[src/rtl/umi_req_encode_pkg.sv]
// Shared UMI message constants: request/response opcodes, atomic subtypes,
// host operation encoding and command word field offsets.
package umi_req_encode_pkg;

  localparam logic [7:0] UMI_REQ_READ    = 8'h01;
  localparam logic [7:0] UMI_REQ_WRITE   = 8'h03;
  localparam logic [7:0] UMI_REQ_POSTED  = 8'h05;
  localparam logic [7:0] UMI_REQ_ATOMIC  = 8'h09;
  localparam logic [7:0] UMI_RESP_READ   = 8'h02;
  localparam logic [7:0] UMI_RESP_WRITE  = 8'h04;

  localparam logic [7:0] UMI_ATOMIC_ADD  = 8'h00;
  localparam logic [7:0] UMI_ATOMIC_AND  = 8'h01;
  localparam logic [7:0] UMI_ATOMIC_OR   = 8'h02;
  localparam logic [7:0] UMI_ATOMIC_XOR  = 8'h03;
  localparam logic [7:0] UMI_ATOMIC_MAX  = 8'h04;
  localparam logic [7:0] UMI_ATOMIC_MIN  = 8'h05;
  localparam logic [7:0] UMI_ATOMIC_MAXU = 8'h06;
  localparam logic [7:0] UMI_ATOMIC_MINU = 8'h07;
  localparam logic [7:0] UMI_ATOMIC_SWAP = 8'h08;

  typedef enum logic [2:0] {
    HOST_READ   = 3'd0,
    HOST_WRITE  = 3'd1,
    HOST_POSTED = 3'd2,
    HOST_ATOMIC = 3'd3
  } host_op_e;

  localparam int unsigned CMD_OPC_LSB  = 0;
  localparam int unsigned CMD_LEN_LSB  = 8;
  localparam int unsigned CMD_SIZE_LSB = 16;

  function automatic logic [7:0] req_opcode(input logic [2:0] op);
    logic [7:0] opc;
    opc = '0;
    case (op)
      HOST_READ:   opc = UMI_REQ_READ;
      HOST_WRITE:  opc = UMI_REQ_WRITE;
      HOST_POSTED: opc = UMI_REQ_POSTED;
      HOST_ATOMIC: opc = UMI_REQ_ATOMIC;
      default:     opc = '0;
    endcase
    return opc;
  endfunction

  function automatic logic is_resp_opcode(input logic [7:0] opc);
    return (opc == UMI_RESP_READ) || (opc == UMI_RESP_WRITE);
  endfunction

endpackage

[src/rtl/umi_req_encode_credit.sv]
// Saturating up/down counter of outstanding non-posted requests, with a
// registered flag for a decrement that arrives with nothing outstanding.
module umi_credit_counter
  import umi_req_encode_pkg::*;
#(
  parameter int unsigned MAXOUT = 8,
  parameter int unsigned OW     = $clog2(MAXOUT + 1)
) (
  input  logic          clk,
  input  logic          reset,
  input  logic          inc,
  input  logic          dec,
  output logic [OW-1:0] count,
  output logic          full,
  output logic          empty,
  output logic          err_underflow
);

  logic inc_ok;
  logic dec_ok;

  assign full  = (count == OW'(MAXOUT));
  assign empty = (count == '0);

  // A decrement at zero is still legal when paired with a same-cycle
  // increment; the pair nets to no change.
  assign inc_ok = inc & ~full;
  assign dec_ok = dec & (~empty | inc_ok);

  always_ff @(posedge clk) begin
    if (reset) begin
      count         <= '0;
      err_underflow <= 1'b0;
    end else begin
      err_underflow <= dec & ~dec_ok;
      case ({inc_ok, dec_ok})
        2'b10:   count <= count + OW'(1);
        2'b01:   count <= count - OW'(1);
        default: count <= count;
      endcase
    end
  end

endmodule

[src/rtl/umi_req_encode.sv]
// Host-side UMI request encoder: builds the command word, issues it through
// a one-deep registered stage and limits outstanding non-posted requests.
module umi_req_encode
  import umi_req_encode_pkg::*;
#(
  parameter int unsigned CW     = 32,
  parameter int unsigned AW     = 64,
  parameter int unsigned DW     = 64,
  parameter int unsigned MAXOUT = 8,
  parameter int unsigned OW     = $clog2(MAXOUT + 1)
) (
  input  logic          clk,
  input  logic          reset,
  input  logic          host_valid,
  output logic          host_ready,
  input  logic [2:0]    host_op,
  input  logic [7:0]    host_atype,
  input  logic [7:0]    host_len,
  input  logic [3:0]    host_size,
  input  logic [AW-1:0] host_dstaddr,
  input  logic [AW-1:0] host_srcaddr,
  input  logic [DW-1:0] host_data,
  output logic          umi_out_valid,
  input  logic          umi_out_ready,
  output logic [CW-1:0] umi_out_cmd,
  output logic [AW-1:0] umi_out_dstaddr,
  output logic [AW-1:0] umi_out_srcaddr,
  output logic [DW-1:0] umi_out_data,
  input  logic          umi_resp_valid,
  input  logic [CW-1:0] umi_resp_cmd,
  output logic [OW-1:0] outstanding,
  output logic          err_illegal,
  output logic          err_unexpected
);

  logic          stage_free;
  logic          credit_ok;
  logic          op_illegal;
  logic          op_posted;
  logic          accept;
  logic          count_inc;
  logic          resp_ok;
  logic          resp_bad_q;
  logic          err_underflow;
  logic          cnt_full;
  logic          cnt_empty;
  logic [CW-1:0] cmd_next;

  assign op_illegal = (host_op > 3'(HOST_ATOMIC));
  assign op_posted  = (host_op == 3'(HOST_POSTED));
  assign stage_free = ~umi_out_valid | umi_out_ready;
  assign credit_ok  = ~cnt_full;
  assign host_ready = stage_free & (credit_ok | op_posted | op_illegal);
  assign accept     = host_valid & host_ready;
  assign count_inc  = accept & ~op_illegal & ~op_posted;
  assign resp_ok    = is_resp_opcode(umi_resp_cmd[7:0]);

  always_comb begin
    cmd_next = '0;
    cmd_next[CMD_OPC_LSB +: 8]  = req_opcode(host_op);
    cmd_next[CMD_LEN_LSB +: 8]  = (host_op == 3'(HOST_ATOMIC)) ? host_atype : host_len;
    cmd_next[CMD_SIZE_LSB +: 4] = host_size;
  end

  always_ff @(posedge clk) begin
    if (reset) begin
      umi_out_valid   <= 1'b0;
      umi_out_cmd     <= '0;
      umi_out_dstaddr <= '0;
      umi_out_srcaddr <= '0;
      umi_out_data    <= '0;
      err_illegal     <= 1'b0;
      resp_bad_q      <= 1'b0;
    end else begin
      err_illegal <= accept & op_illegal;
      resp_bad_q  <= umi_resp_valid & ~resp_ok;
      if (accept && !op_illegal) begin
        umi_out_valid   <= 1'b1;
        umi_out_cmd     <= cmd_next;
        umi_out_dstaddr <= host_dstaddr;
        umi_out_srcaddr <= host_srcaddr;
        umi_out_data    <= host_data;
      end else if (umi_out_ready) begin
        umi_out_valid <= 1'b0;
      end
    end
  end

  umi_credit_counter #(
    .MAXOUT (MAXOUT),
    .OW     (OW)
  ) u_credit (
    .clk           (clk),
    .reset         (reset),
    .inc           (count_inc),
    .dec           (umi_resp_valid & resp_ok),
    .count         (outstanding),
    .full          (cnt_full),
    .empty         (cnt_empty),
    .err_underflow (err_underflow)
  );

  assign err_unexpected = err_underflow | resp_bad_q;

endmodule

[config.mk]
export PLATFORM = asap7
export DESIGN_NAME = umi_req_encode
export DESIGN_NICKNAME = d
export VERILOG_FILES = /design/src/rtl/umi_req_encode_pkg.sv /design/src/rtl/umi_req_encode_credit.sv /design/src/rtl/umi_req_encode.sv
export SDC_FILE = /design/constraint.sdc
export NUM_CORES = 1
export LEC_CHECK = 0
export BUFFER_PORTS_ARGS = -buffer_cell BUFx2_ASAP7_75t_R
export CORE_ASPECT_RATIO = 0.8
export CORE_MARGIN = 1
export CORE_UTILIZATION = 44
export CORNER = TC
export CTS_CLUSTER_DIAMETER = 5
export CTS_CLUSTER_SIZE = 24
export DETAILED_ROUTE_END_ITERATION = 7
export MAX_ROUTING_LAYER = M5
export PLACE_DENSITY = 0.79
export RECOVER_POWER = 25
export SLEW_MARGIN = 20
export SYNTH_ARGS = -nofsm -noshare
export SYNTH_HDL_FRONTEND = slang
export SYNTH_SLANG_ARGS = --single-unit
export TNS_END_PERCENT = 20
[constraint.sdc]
# times in ps, capacitances in fF
create_clock -name clk -period 310 [get_ports clk]
set_input_delay 15.5 -clock clk [delete_from_list [all_inputs] [get_ports clk]]
set_output_delay 15.5 -clock clk [all_outputs]
set_load 10 [all_outputs]
After elaboration in Yosys (flattened, before gate mapping)
Cells that the tools add are included.
{"block": "totals", "reg_bits": 220, "inputBits": 252, "out_inout_bits": 232, "word_cells": 54}
{"block": "op_classes", "addsub": 2, "magnitude_cmp": 1, "eq_ne": 8, "mux": 5, "n_bitwise": 22, "n_reduce_logical": 7}
{"operator": "case mux 4 bit (4 select lines)", "count": 1}
{"operator": "bitwise AND 1 bit", "count": 10}
{"operator": "== test 8 x 2 -> 1 bit (second input constant)", "count": 1}
{"operator": "== test 8 x 3 -> 1 bit (second input constant)", "count": 1}
{"operator": "2-to-1 mux 8 bit", "count": 1}
{"operator": "case mux 4 bit (2 select lines)", "count": 1}
{"operator": "NOT 1 bit", "count": 7}
{"operator": "== test 3 x 2 -> 1 bit (second input constant)", "count": 2}
{"operator": "OR 1 bit", "count": 5}
{"operator": "adder 4 x 1 -> 4 bit (second input constant)", "count": 1}
{"operator": "== test 4 bit (second input constant)", "count": 1}
{"operator": "zero test 4 bit", "count": 1}
{"operator": "nonzero test 2 bit", "count": 2}
{"operator": "subtractor 4 x 1 -> 4 bit (second input constant)", "count": 1}
{"operator": "== test 3 x 1 -> 1 bit (second input constant)", "count": 1}
{"operator": "> comparator 3 x 2 -> 1 bit (second input constant)", "count": 1}
{"operator": "zero test 3 bit", "count": 1}
{"operator": "== test 2 x 1 -> 1 bit (second input constant)", "count": 1}
{"operator": "== test 2 bit (second input constant)", "count": 1}
{"operator": "2-to-1 mux 1 bit", "count": 2}
{"operator": "logical AND 1 bit", "count": 1}
{"operator": "zero test 1 bit", "count": 1}
{"operator": "logical OR 1 bit", "count": 1}

Logic depth before layout (Yosys ltp)
Gate-level depths: netlist of run 1.
{"block": "logic_depth", "depth_word": 13, "mapped_depth": 9, "mapped_depth_nobuf": 8}

Modules after synthesis
From an unflattened synthesis of run 1, not the netlist that was laid out.
{"block": "hier_totals", "hier_cells": 1026, "hier_area_um2": 132.605}
{"module": "umi_req_encode", "instances": 1, "cells_each": 982, "area_each_um2": 127.240, "seq_area_each_um2": 61.528}
{"module": "umi_credit_counter", "instances": 1, "cells_each": 44, "area_each_um2": 5.365, "seq_area_each_um2": 1.458}

Worst setup path after synthesis of run 1
OpenSTA, ideal clock, no wires.
{"block": "synth_path", "path_kind": "reg-to-reg", "start": "reg umi_out_valid", "end": "reg u_credit.count[2]", "arrival_ps": 327.5, "required_time_ps": 292.2, "setup_slack_ps": -35.3, "stages_incl_launch_ff": 9, "path_buffers": 1, "period_less_slack_ps": 345.3, "cell_sequence": "DFFHQNx1 -> OA21x2 -> OA211x2 -> BUFx2 -> AOI211x1 -> FAx1 -> AO31x2 -> OA211x2 -> OA21x2"}
{"block": "synth_via", "elab_chain_cells": 11}
{"item": "from (decl)", "line_no": "umi_req_encode.sv:23", "source": "output logic umi_out_valid,"}
{"item": "from (signal assigned)", "line_no": "umi_req_encode.sv:67", "source": "umi_out_valid <= 1'b0;"}
{"item": "from (signal assigned)", "line_no": "umi_req_encode.sv:78", "source": "umi_out_valid <= 1'b1;"}
{"item": "from (signal assigned)", "line_no": "umi_req_encode.sv:84", "source": "umi_out_valid <= 1'b0;"}
{"item": "NOT 1 bit (*)", "line_no": "umi_req_encode.sv:51", "source": "assign stage_free = ~umi_out_valid | umi_out_ready;"}
{"item": "OR 1 bit (*)", "line_no": "umi_req_encode.sv:51"}
{"item": "bitwise AND 1 bit (*)", "line_no": "umi_req_encode.sv:53", "source": "assign host_ready = stage_free & (credit_ok | op_posted | op_illegal);"}
{"item": "bitwise AND 1 bit (*)", "line_no": "umi_req_encode.sv:54", "source": "assign accept = host_valid & host_ready;"}
{"item": "bitwise AND 1 bit (*) (2 in series)", "line_no": "umi_req_encode.sv:55", "source": "assign count_inc = accept & ~op_illegal & ~op_posted;"}
{"item": "bitwise AND 1 bit (*)", "line_no": "umi_req_encode_credit.sv:27", "source": "assign inc_ok = inc & ~full;"}
{"item": "OR 1 bit", "line_no": "umi_req_encode_credit.sv:28", "source": "assign dec_ok = dec & (~empty | inc_ok);"}
{"item": "bitwise AND 1 bit", "line_no": "umi_req_encode_credit.sv:28"}
{"item": "== test 2 x 1 -> 1 bit or == test 2 bit (tied branches)", "line_no": "umi_req_encode_credit.sv:36", "source": "case ({inc_ok, dec_ok})"}
{"item": "case mux 4 bit (2 select lines) or nonzero test 2 bit (tied branches)"}
{"item": "to (signal assigned)", "line_no": "umi_req_encode_credit.sv:37", "source": "2'b10: count <= count + OW'(1);"}
{"item": "to (signal assigned)", "line_no": "umi_req_encode_credit.sv:38", "source": "2'b01: count <= count - OW'(1);"}
{"item": "to (signal assigned)", "line_no": "umi_req_encode_credit.sv:39", "source": "default: count <= count;"}
{"item": "to (decl)", "line_no": "umi_req_encode_credit.sv:13", "source": "output logic [OW-1:0] count,"}
Mark *: on every way between the ends. The rest lies on a longest branch, timed or not.
A chain may end at the register's enable or synchronous reset.

Worst setup path in the final report of run 1
{"block": "layout_path", "start": "reg u_credit.count[3]", "end": "reg umi_out_dstaddr[56]"}
{"block": "layout_via", "elab_chain_cells": 7}
{"item": "== test 4 bit", "line_no": "umi_req_encode_credit.sv:22", "source": "assign full = (count == OW'(MAXOUT));"}
{"item": "NOT 1 bit", "line_no": "umi_req_encode.sv:52", "source": "assign credit_ok = ~cnt_full;"}
{"item": "OR 1 bit (2 in series)", "line_no": "umi_req_encode.sv:53"}
{"item": "bitwise AND 1 bit", "line_no": "umi_req_encode.sv:53"}
{"item": "bitwise AND 1 bit", "line_no": "umi_req_encode.sv:54"}
{"item": "logical AND 1 bit", "line_no": "umi_req_encode.sv:77", "source": "if (accept && !op_illegal) begin"}
{"item": "to (signal assigned)", "line_no": "umi_req_encode.sv:80", "source": "umi_out_dstaddr <= host_dstaddr;"}
{"item": "to (decl)", "line_no": "umi_req_encode.sv:26", "source": "output logic [AW-1:0] umi_out_dstaddr,"}
No other way between the ends.

==> impl_metrics.toml, run 1 <==
[synthesis]
yosys.area_share.simple_pct = 17.1
synth_compound_area_share_pct = 20.2
synthesis.area_sq_um = 129
synthAdderAreaFrac_pct = 0.158
synth_sequential_area_ratio_pct = 48.8
synth_comb_area_leader = "compound AO/OA/AOI/OAI gates"
syn_inst = 1001
synth-xor-area-share_pct = 0.124
yosys_warnings = 1
ys_types = 29
synth-seq-cells = 216
avgSynthCellArea_sq_um = 0.129

[detailed_routing]
post_drt_wl_per_cell_um = 2.37
wl_m3_mm = 2.68
drtPass1Iterations = 4
vias = 14900
wirelength_mm = 5.29
via_per_inst = 6.65
ant_nets = 0
m2Wirelength_mm = 1.51
remaining_drc_errors = 0
drt-initial-drc-count = 275
m4_length_um = 748

[outcome]
status = "complete, but fails checks"
violations = "max-slew violations, negative setup slack"

[power_and_ir_drop]
leakagePower_uw = 0.220
power.density_nw_per_um2 = 11500
total_power_uw = 2540
irDropWorstVdd_v = 0.00419

[die]
ios = 484
core_region_area_sq_um = 289
num_rows = 56
die_w_um = 21.2
die_h_um = 17.3
die-area_sq_um = 366
start_util_pct = 44.7

[final_layout]
layout_common_cells = "BUFx2, INVx1, DFFHQNx1"
num-nets-final = 2352
antenna_cells = 0
final_common_cell = "BUFx2"
drive_gt1_share_pct = 76.6
finalInstanceArea_sq_um = 221
final_cells = 2235
utilization_pct = 76.6
area_growth_pct = 71.5

[grt]
grt_overflow = 0
track_usage_pct = 17.0
grt_pass1_vias = 12000
grt_max_degree = 89
grt_pass1_wl_mm = 6.23

[worst_setup_path]
end_kind = "flip-flop"
startpoint_type = "flip-flop"
worstPathMaxFanout = 14
required_ps = 408
crit_type = "reg -> reg"
rr_endpoint = "umi_out_dstaddr[56]$_SDFFE_PP0P_"
reg2reg_from = "u_credit.count[3]$_SDFFE_PP0P_"
reg2reg_depth = 8
cp.arrival_ps = 419
reg2reg_slack_ps = -11

[place]
dp.cells = 1522
postPlaceCellArea_sq_um = 162
dp_slack_ps = 8.86
hpwlAfterDp_mm = 2.54
place.gp.congestion = 0.649
port_buffers = 443

[clocking]
cts_tree = "built"
clk_pin_slew_worst_paths_ps = 19
clockBufferDepth = 3
clk_latency_ps = 105
cts-root-buf = "BUFx4"
cts.sinks = 216
cts_buffers = 30
cts_htree_levels = 1

[timing]
max_freq_mhz = 3120
rsz0062_at_grt = "yes"
hold_violations = 0
period_needed_ps = 321
fin_ws_ps = -10.8
min_period_over_period_pct = 103
slew_violations = 52
clock_skew_ps = 10.7
slew_headroom_pct = -9.95
setup_violations = 80
worst_slew_pin_slew_ps = 352

[hold_path]
holdPathStages = 6
hold_path_class = "in -> reg"
hold_start = "host_op[2]"
hold_path_end = "err_illegal$_SDFF_PP0_"

[job]
max-cap-violations = 0
==> per-layer routing <==
| layer | global-route usage [%] | up-vias | share of wire (%) |
|---|---|---|---|
| M5 | 5.13 | 0 | 6.7 |
| M3 | 26.4 | 1582 | 51 |
| M2 | 25.8 | 7537 | 29 |
| M7 | - | - | 0 |
| M4 | 6.64 | 387 | 14 |
| M6 | - | 0 | 0 |
| M1 | - | 5366 | - |
==> logic make-up (layout without fill, tap and decap cells) <==
kind of cell,Yosys count,after routing
simple gates,250,250
fa+ha+maj,1,1
xor+xnor,1,1
compound gates,222,222
flops,216,216
other cells,1,16
buf+inv,310,1417
==> through the flow <==
stage	TNS [ps]	hold slack, ps
floorplan	-351	10.2
global placement	0	36.5
detailed placement	0	36.6
CTS	0	-37.2
global route	-487	0.327
finish	-410	5.03
==> sequential cells by signal (all words and copies together), names as in the netlist <==
signal                  flops
umi_out_data               64
resp_bad_q                  1
umi_out_dstaddr            64
umi_out_cmd                16
umi_out_srcaddr            64
u_credit.err_underflow      1
u_credit.count              4
umi_out_valid               1
err_illegal                 1
==> power by group <==
| part | switching [uW] | total [uW] | internal [uW] |
|---|---|---|---|
| sequential | 21.0 | 917 | 896 |
| clock | 424 | 910 | 486 |
| combinational | 413 | 710 | 297 |
| total | 858 | 2540 | 1680 |
==> Yosys cell counts <==
| master | instances | area share (%) |
|---|---|---|
| OR2x2 | 197 | 13 |
| BUFx2 | 70 | 4.0 |
| OR3x1 | 12 | 0.81 |
| BUFx6f | 11 | 1.2 |
| OA21x2 | 5 | 0.40 |
| AND5x1 | 1 | 0.090 |
| AOI211x1 | 2 | 0.27 |
| BUFx3 | 1 | 0.068 |
| OA211x2 | 209 | 19 |
| XNOR2x2 | 1 | 0.12 |
| AO32x1 | 1 | 0.090 |
| INVx1 | 223 | 7.6 |
| OR5x1 | 1 | 0.090 |
| AND3x2 | 1 | 0.079 |
| NAND2x1 | 6 | 0.41 |
| OR4x1 | 3 | 0.24 |
| NOR2x1 | 4 | 0.27 |
| AO221x1 | 1 | 0.11 |
| AO31x2 | 1 | 0.18 |
| DFFHQNx1 | 216 | 49 |
| FAx1 | 1 | 0.16 |
| AO21x1 | 1 | 0.068 |
| AND4x1 | 3 | 0.24 |
| BUFx12f | 4 | 0.81 |
| AND2x2 | 17 | 1.2 |
| INVx3 | 1 | 0.056 |
| AOI21x1 | 2 | 0.18 |
| AND3x1 | 5 | 0.34 |
| TIELOx1 | 1 | 0.034 |
==> how the worst max path moves through the flow <==
stage	to	cells after the start	start	slack [ps]
5_1_grt	host_ready	5	u_credit.count[2]$_SDFFE_PP0P_	-15
3_5_place_dp	umi_out_dstaddr[41]$_SDFFE_PP0P_	7	u_credit.count[3]$_SDFFE_PP0P_	9
6_report	umi_out_dstaddr[56]$_SDFFE_PP0P_	8	u_credit.count[3]$_SDFFE_PP0P_	-11
3_3_place_gp	umi_out_dstaddr[51]$_SDFFE_PP0P_	7	u_credit.count[3]$_SDFFE_PP0P_	9
4_1_cts	host_ready	5	u_credit.count[2]$_SDFFE_PP0P_	0.5
2_1_floorplan	u_credit.count[2]$_SDFFE_PP0P_	8	umi_out_valid$_SDFFE_PP0P_	-23
==> what timing repair did <==
action	4_1_cts	5_1_grt
setup buffers	2	0
pin swaps	3	4
hold buffers	318	337
hold endpoints to repair	214	148
gates resized for setup	3	7
cloned	0	0
endpoints found under the setup margin	3	133
==> worst max-delay path, stage by stage (launching register included) <==
cell	delay [ps]
DFFHQNx1	65
INVx3	11
OA211x2	41
OR4x1	43
BUFx6f	28
BUFx3	32
OR2x2	27
BUFx2	19
OA211x2	35
==> cell type report <==
| type | instances | area [sq um] |
|---|---|---|
| Inverter | 224 | 9.83 |
| Clock buffer | 36 | 6.82 |
| Tie cell | 16 | 0.700 |
| Clock inverter | 20 | 4.13 |
| Sequential cell | 216 | 63.0 |
| Tap cell | 112 | 3.27 |
| Fill cell | 919 | 67.5 |
| Multi-Input combinational cell | 474 | 48.6 |
| Timing Repair Buffer | 1137 | 85.1 |
Note: power is estimated with default switching activity, not from simulation.
==> run 2: changes to the inputs <==
--- a/config.mk
+++ b/config.mk
@@ -14,7 +14,7 @@
 export CTS_CLUSTER_SIZE = 24
 export DETAILED_ROUTE_END_ITERATION = 7
 export MAX_ROUTING_LAYER = M5
-export PLACE_DENSITY = 0.79
+export PLACE_DENSITY_LB_ADDON = 0.15
 export RECOVER_POWER = 25
 export SLEW_MARGIN = 20
 export SYNTH_ARGS = -nofsm -noshare
==> run 2 against run 1 <==
  * Sequential share of layout area increased by 0.42 points
  * Utilization decreased by 1.1 points
  * Non-clock buffer count decreased by 3
  * The flow finishes with violations (negative setup slack)
  * Fmax increased by 2.8%
  * Flip-flop and latch count unchanged
==> impl_metrics.toml, run 2 (synthesis gave the netlist of run 1 again) <==
[detailed_routing]
wirelength_mm = 4.52
via_per_inst = 6.22
ant_nets = 0
m4_length_um = 613
drtPass1Iterations = 4
m2Wirelength_mm = 1.42
vias = 13800
wl_m3_mm = 2.19
remaining_drc_errors = 0
post_drt_wl_per_cell_um = 2.03
drt-initial-drc-count = 303

[worst_setup_path]
crit_type = "reg -> reg"
path_delay_family = "simple AND/OR/NAND/NOR gates"
required_ps = 403
crit_buf_inv = 3
cpPeakStageDelay_ps = 54
cp_slowest_cell = "DFFHQNx1"
startpoint_type = "flip-flop"
end_kind = "flip-flop"
worstPathMaxFanout = 16
cp.arrival_ps = 405
crit_chain = "AND3x2 > OA211x2 > OR4x1 > BUFx6f > BUFx6f > OR2x2 > BUFx2 > OA211x2"

[grt]
track_usage_pct = 15.8
grt_max_degree = 94
grt_pass1_wl_mm = 5.82
grt_overflow = 0
grt_pass1_vias = 11500

[final_layout]
largestRegisters = "umi_out_data (64), umi_out_dstaddr (64), umi_out_srcaddr (64)"
final_common_cell = "BUFx2"
area_growth_pct = 69.0
drive_gt1_share_pct = 76.6
antenna_cells = 0
num-nets-final = 2346
layout_common_cells = "BUFx2, INVx1, DFFHQNx1"
final_cells = 2225

[place]
hpwlAfterDp_mm = 2.55
port_buffers = 443
dp.cells = 1523
place.gp.congestion = 0.643

[timing]
hold_violations = 0
max_freq_mhz = 3200
period_needed_ps = 312
fin_worst_hold_slack_ps = 6.62
fin_ws_ps = -2.07
clock_skew_ps = 7.57
slew_headroom_pct = 65.3
min_period_over_period_pct = 101
setup_violations = 3
slew_violations = 0
worst_slew_pin_slew_ps = 111
rsz0062_at_grt = "yes"

[power_and_ir_drop]
irDropWorstVdd_v = 0.00454
power.density_nw_per_um2 = 11200
leakagePower_uw = 0.217

[clocking]
cts_tree = "built"
clk_latency_ps = 100
post-cts-setup-buffers = 0
cts.sinks = 216
cts_buffers = 27
clk_pin_slew_worst_paths_ps = 16
cts_htree_levels = 1
clockBufferDepth = 3
cts-root-buf = "BUFx4"

[die]
die-area_sq_um = 366
num_rows = 56
die_h_um = 17.3
ios = 484
start_util_pct = 44.7
core_region_area_sq_um = 289
die_w_um = 21.2

[outcome]
status = "complete, but fails checks"
violations = "negative setup slack"

[hold_path]
hold_path_class = "in -> reg"

[job]
max-cap-violations = 0
run 2: cell count changes in the layout (fill, tap and decap cells not counted), moves of 3 or more:
cell	previous run	this run
BUFx3	16	20
INVx6	6	0
CKINVDCx8	3	0
INVx3	4	7
BUFx10	2	7
BUFx6f	20	15
BUFx8	27	24
run 2: layout make-up:
cell class	count	area, sq um
flip-flops and latches	216	63.0
clock inverters	7	0.569
clock buffers	42	7.65
inverters	224	9.86
multi-input cells	474	48.5
repair buffers	1134	84.7
well taps	112	3.27
fillers	1167	70.8
tie cells	16	0.700
run 2: worst min-delay path, delay by kind of cell:
kind          cells  cell delay [ps]
simple gates      1               14
buf+inv           5               89
run 2: repair_timing:
item / 4_1_cts / 5_1_grt
hold endpoints to repair: 214 / 150
hold buffers: 315 / 337
pin swaps: 1 / 4
resized for setup: 3 / 9
endpoints found under the setup margin: 1 / 133
gates cloned: 0 / 1
run 2: final timing paths:
path	start	end	slack (ps)	cells past startpoint
setup / recovery	u_credit.count[2]$_SDFFE_PP0P_	umi_out_data[52]$_SDFFE_PP0P_	-2	8
hold / removal	host_op[2]	err_illegal$_SDFF_PP0_	7	6
setup reg to reg	u_credit.count[2]$_SDFFE_PP0P_	umi_out_data[52]$_SDFFE_PP0P_	-2	8
hold reg to reg	umi_out_cmd[0]$_SDFFE_PP0P_	umi_out_cmd[0]$_SDFFE_PP0P_	72	2
run 2: metal layers:
layer  track usage, %  part of all wire (%)
M2               24.6                    31
M3               23.8                    48
M4               6.58                    14
M5               4.79                   6.6
M6                  -                     0
M7                  -                     0
run 2: power breakdown:
part	total (uW)	leakage, uW	switching, uW	internal [uW]
clock	822	0.0114	326	496
sequential	916	0.0486	17.4	899
combinational	696	0.157	401	295
run 2: per-stage QoR:
stage          total power [uW]  instance area (sq um)  setup TNS, ps  setup WS [ps]  util (%)
3_5_place_dp               1480                    162              0           8.48      56.0
4_1_cts                    2350                    193         -0.246         -0.246      66.8
3_3_place_gp               1480                    162              0           12.5      56.0
5_1_grt                    2480                    218           -260          -8.65      75.5
6_report                   2430                    218          -4.73          -2.07      75.5
2_1_floorplan              1360                    130           -351          -22.9         -
==> run 3: changes to the inputs <==
--- a/config.mk
+++ b/config.mk
@@ -6,7 +6,7 @@
 export NUM_CORES = 1
 export LEC_CHECK = 0
 export BUFFER_PORTS_ARGS = -buffer_cell BUFx2_ASAP7_75t_R
-export CORE_ASPECT_RATIO = 0.8
+export CAP_MARGIN = 20
 export CORE_MARGIN = 1
 export CORE_UTILIZATION = 44
 export CORNER = TC
==> run 3 against run 2 <==
  * Critical path depth fell by 1
  * Critical path type unchanged
  * Clock skew is 0.63 ps lower
  * First-iteration DRC count up 11%
  * Largest cell class unchanged
  * Sequential power about the same
  * The run still ends with negative setup slack unresolved
  * Power grew 7.8%
  * Fmax fell by 0.42%
  * Wire length down 1.1%
  * Global-route usage decreased by 0.53 points
==> impl_metrics.toml, run 3 (synthesis gave the netlist of run 1 again) <==
[die]
core_region_area_sq_um = 290
die_w_um = 19.1
die-area_sq_um = 366
start_util_pct = 44.5
die_h_um = 19.1
num_rows = 63
ios = 484

[clocking]
clockBufferDepth = 3
clk_pin_slew_worst_paths_ps = 17
clk_latency_ps = 101
post-cts-setup-buffers = 0
cts.sinks = 216
cts_tree = "built"
cts_htree_levels = 1
cts-root-buf = "BUFx4"
cts_buffers = 31

[power_and_ir_drop]
total_power_uw = 2620
leakagePower_uw = 0.221
irDropWorstVdd_v = 0.00617
power.density_nw_per_um2 = 11800

[worst_setup_path]
crit_type = "reg -> reg"
worstPathMaxFanout = 40
cp.arrival_ps = 406
rr_endpoint = "umi_out_cmd[12]$_SDFFE_PP0P_"
crit_buf_inv = 2
cpPeakStageDelay_ps = 54
crit_top_cell = "OA211x2"
reg2reg_slack_ps = -3
crit_chain = "AND3x2 > OA211x2 > OR4x1 > BUFx6f > BUFx12f > OR3x1 > OA211x2"
reg2reg_depth = 7
cp_slowest_cell = "DFFHQNx1"
required_ps = 402
reg2reg_from = "u_credit.count[2]$_SDFFE_PP0P_"
path_delay_family = "simple AND/OR/NAND/NOR gates"
end_kind = "flip-flop"
startpoint_type = "flip-flop"

[grt]
track_usage_pct = 15.3
grt_pass1_vias = 11400
grt_pass1_wl_mm = 5.62
grt_max_degree = 42
grt_overflow = 0

[timing]
slew_violations = 0
hold_violations = 0
tns_ps = -5.85
period_needed_ps = 313
fin_ws_ps = -3.38
fin_worst_hold_slack_ps = 5.77
worst_slew_pin_slew_ps = 77.8
clock_skew_ps = 6.94
min_period_over_period_pct = 101
slew_headroom_pct = 75.7
rsz0062_at_grt = "yes"
max_freq_mhz = 3190
setup_violations = 3

[detailed_routing]
drtPass1Iterations = 4
post_drt_wl_per_cell_um = 1.98
drt-initial-drc-count = 337
ant_nets = 0
wirelength_mm = 4.47
via_per_inst = 6.12
remaining_drc_errors = 0
vias = 13800

[place]
place.gp.congestion = 0.618
hpwlAfterDp_mm = 2.52
port_buffers = 443

[final_layout]
final_common_cell = "BUFx2"
largestRegisters = "umi_out_data (64), umi_out_dstaddr (64), umi_out_srcaddr (64)"
num-nets-final = 2355
utilization_pct = 76.5
antenna_cells = 0
layout_common_cells = "BUFx2, INVx1, DFFHQNx1"
drive_gt1_share_pct = 76.7
area_growth_pct = 71.9

[hold_path]
holdPathStages = 7
hold_start = "host_op[0]"
hold_path_end = "umi_out_cmd[1]$_SDFFE_PP0P_"
hold_path_class = "in -> reg"

[outcome]
violations = "negative setup slack"
status = "complete, but fails checks"

[job]
max-cap-violations = 0
## run 3: per-layer routing
metal	vias to the layer above	GRT usage [%]	wire, um
M3	1126	21.9	2150
M6	0	-	0
M1	5372	-	-
M4	338	5.73	621
M2	6941	25.2	1410
M7	-	-	0
M5	0	5.15	292
## run 3: layout make-up
type / instances / area, sq um
Clock buffer: 43 / 9.20
Tie cell: 16 / 0.700
Inverter: 224 / 9.87
Multi-Input combinational cell: 474 / 48.5
Clock inverter: 14 / 1.63
Timing Repair Buffer: 1139 / 85.4
Sequential cell: 216 / 63.0
Tap cell: 126 / 3.67
Fill cell: 1169 / 68.3
## run 3: report_power, final
part,internal (uW),switching [uW]
Sequential,899,17.2
Combinational,297,401
Clock,632,378
## run 3: what timing repair did
action / CTS / global route
hold buffers: 320 / 335
resized for setup: 4 / 8
endpoints found under the setup margin: 32 / 96
pin swaps: 0 / 13
endpoints found under the hold margin: 213 / 163
## run 3: how the worst max path moves through the flow
stage | cells past startpoint | to | from | slack (ps)
after floorplan | 8 | u_credit.count[2]$_SDFFE_PP0P_ | umi_out_valid$_SDFFE_PP0P_ | -23
after global placement | 7 | umi_out_cmd[8]$_SDFFE_PP0P_ | u_credit.count[2]$_SDFFE_PP0P_ | 2
after detailed placement | 7 | umi_out_cmd[8]$_SDFFE_PP0P_ | u_credit.count[2]$_SDFFE_PP0P_ | 0.1
after CTS | 5 | host_ready | u_credit.count[2]$_SDFFE_PP0P_ | 0.2
after global routing | 7 | umi_out_dstaddr[14]$_SDFFE_PP0P_ | u_credit.count[1]$_SDFFE_PP0P_ | -5
final | 7 | umi_out_cmd[12]$_SDFFE_PP0P_ | u_credit.count[2]$_SDFFE_PP0P_ | -3
## run 3: metrics by stage
stage | instance area [sq um] | worst slack, ps | instances
after detailed placement | 163 | 0.121 | 1540
after global placement | 163 | 2.36 | 1540
after global routing | 222 | -5.13 | 2252
after floorplan | 130 | -22.9 | 1016
final | 222 | -3.38 | 2252
after CTS | 197 | 0.237 | 1917
## run 3: worst reg2reg max path: cells and delay by family (launching register included)
kind            cells  stage delay, ps
simple gates        3             111
compound gates      2              75
buf+inv             2              65
flops               1              54
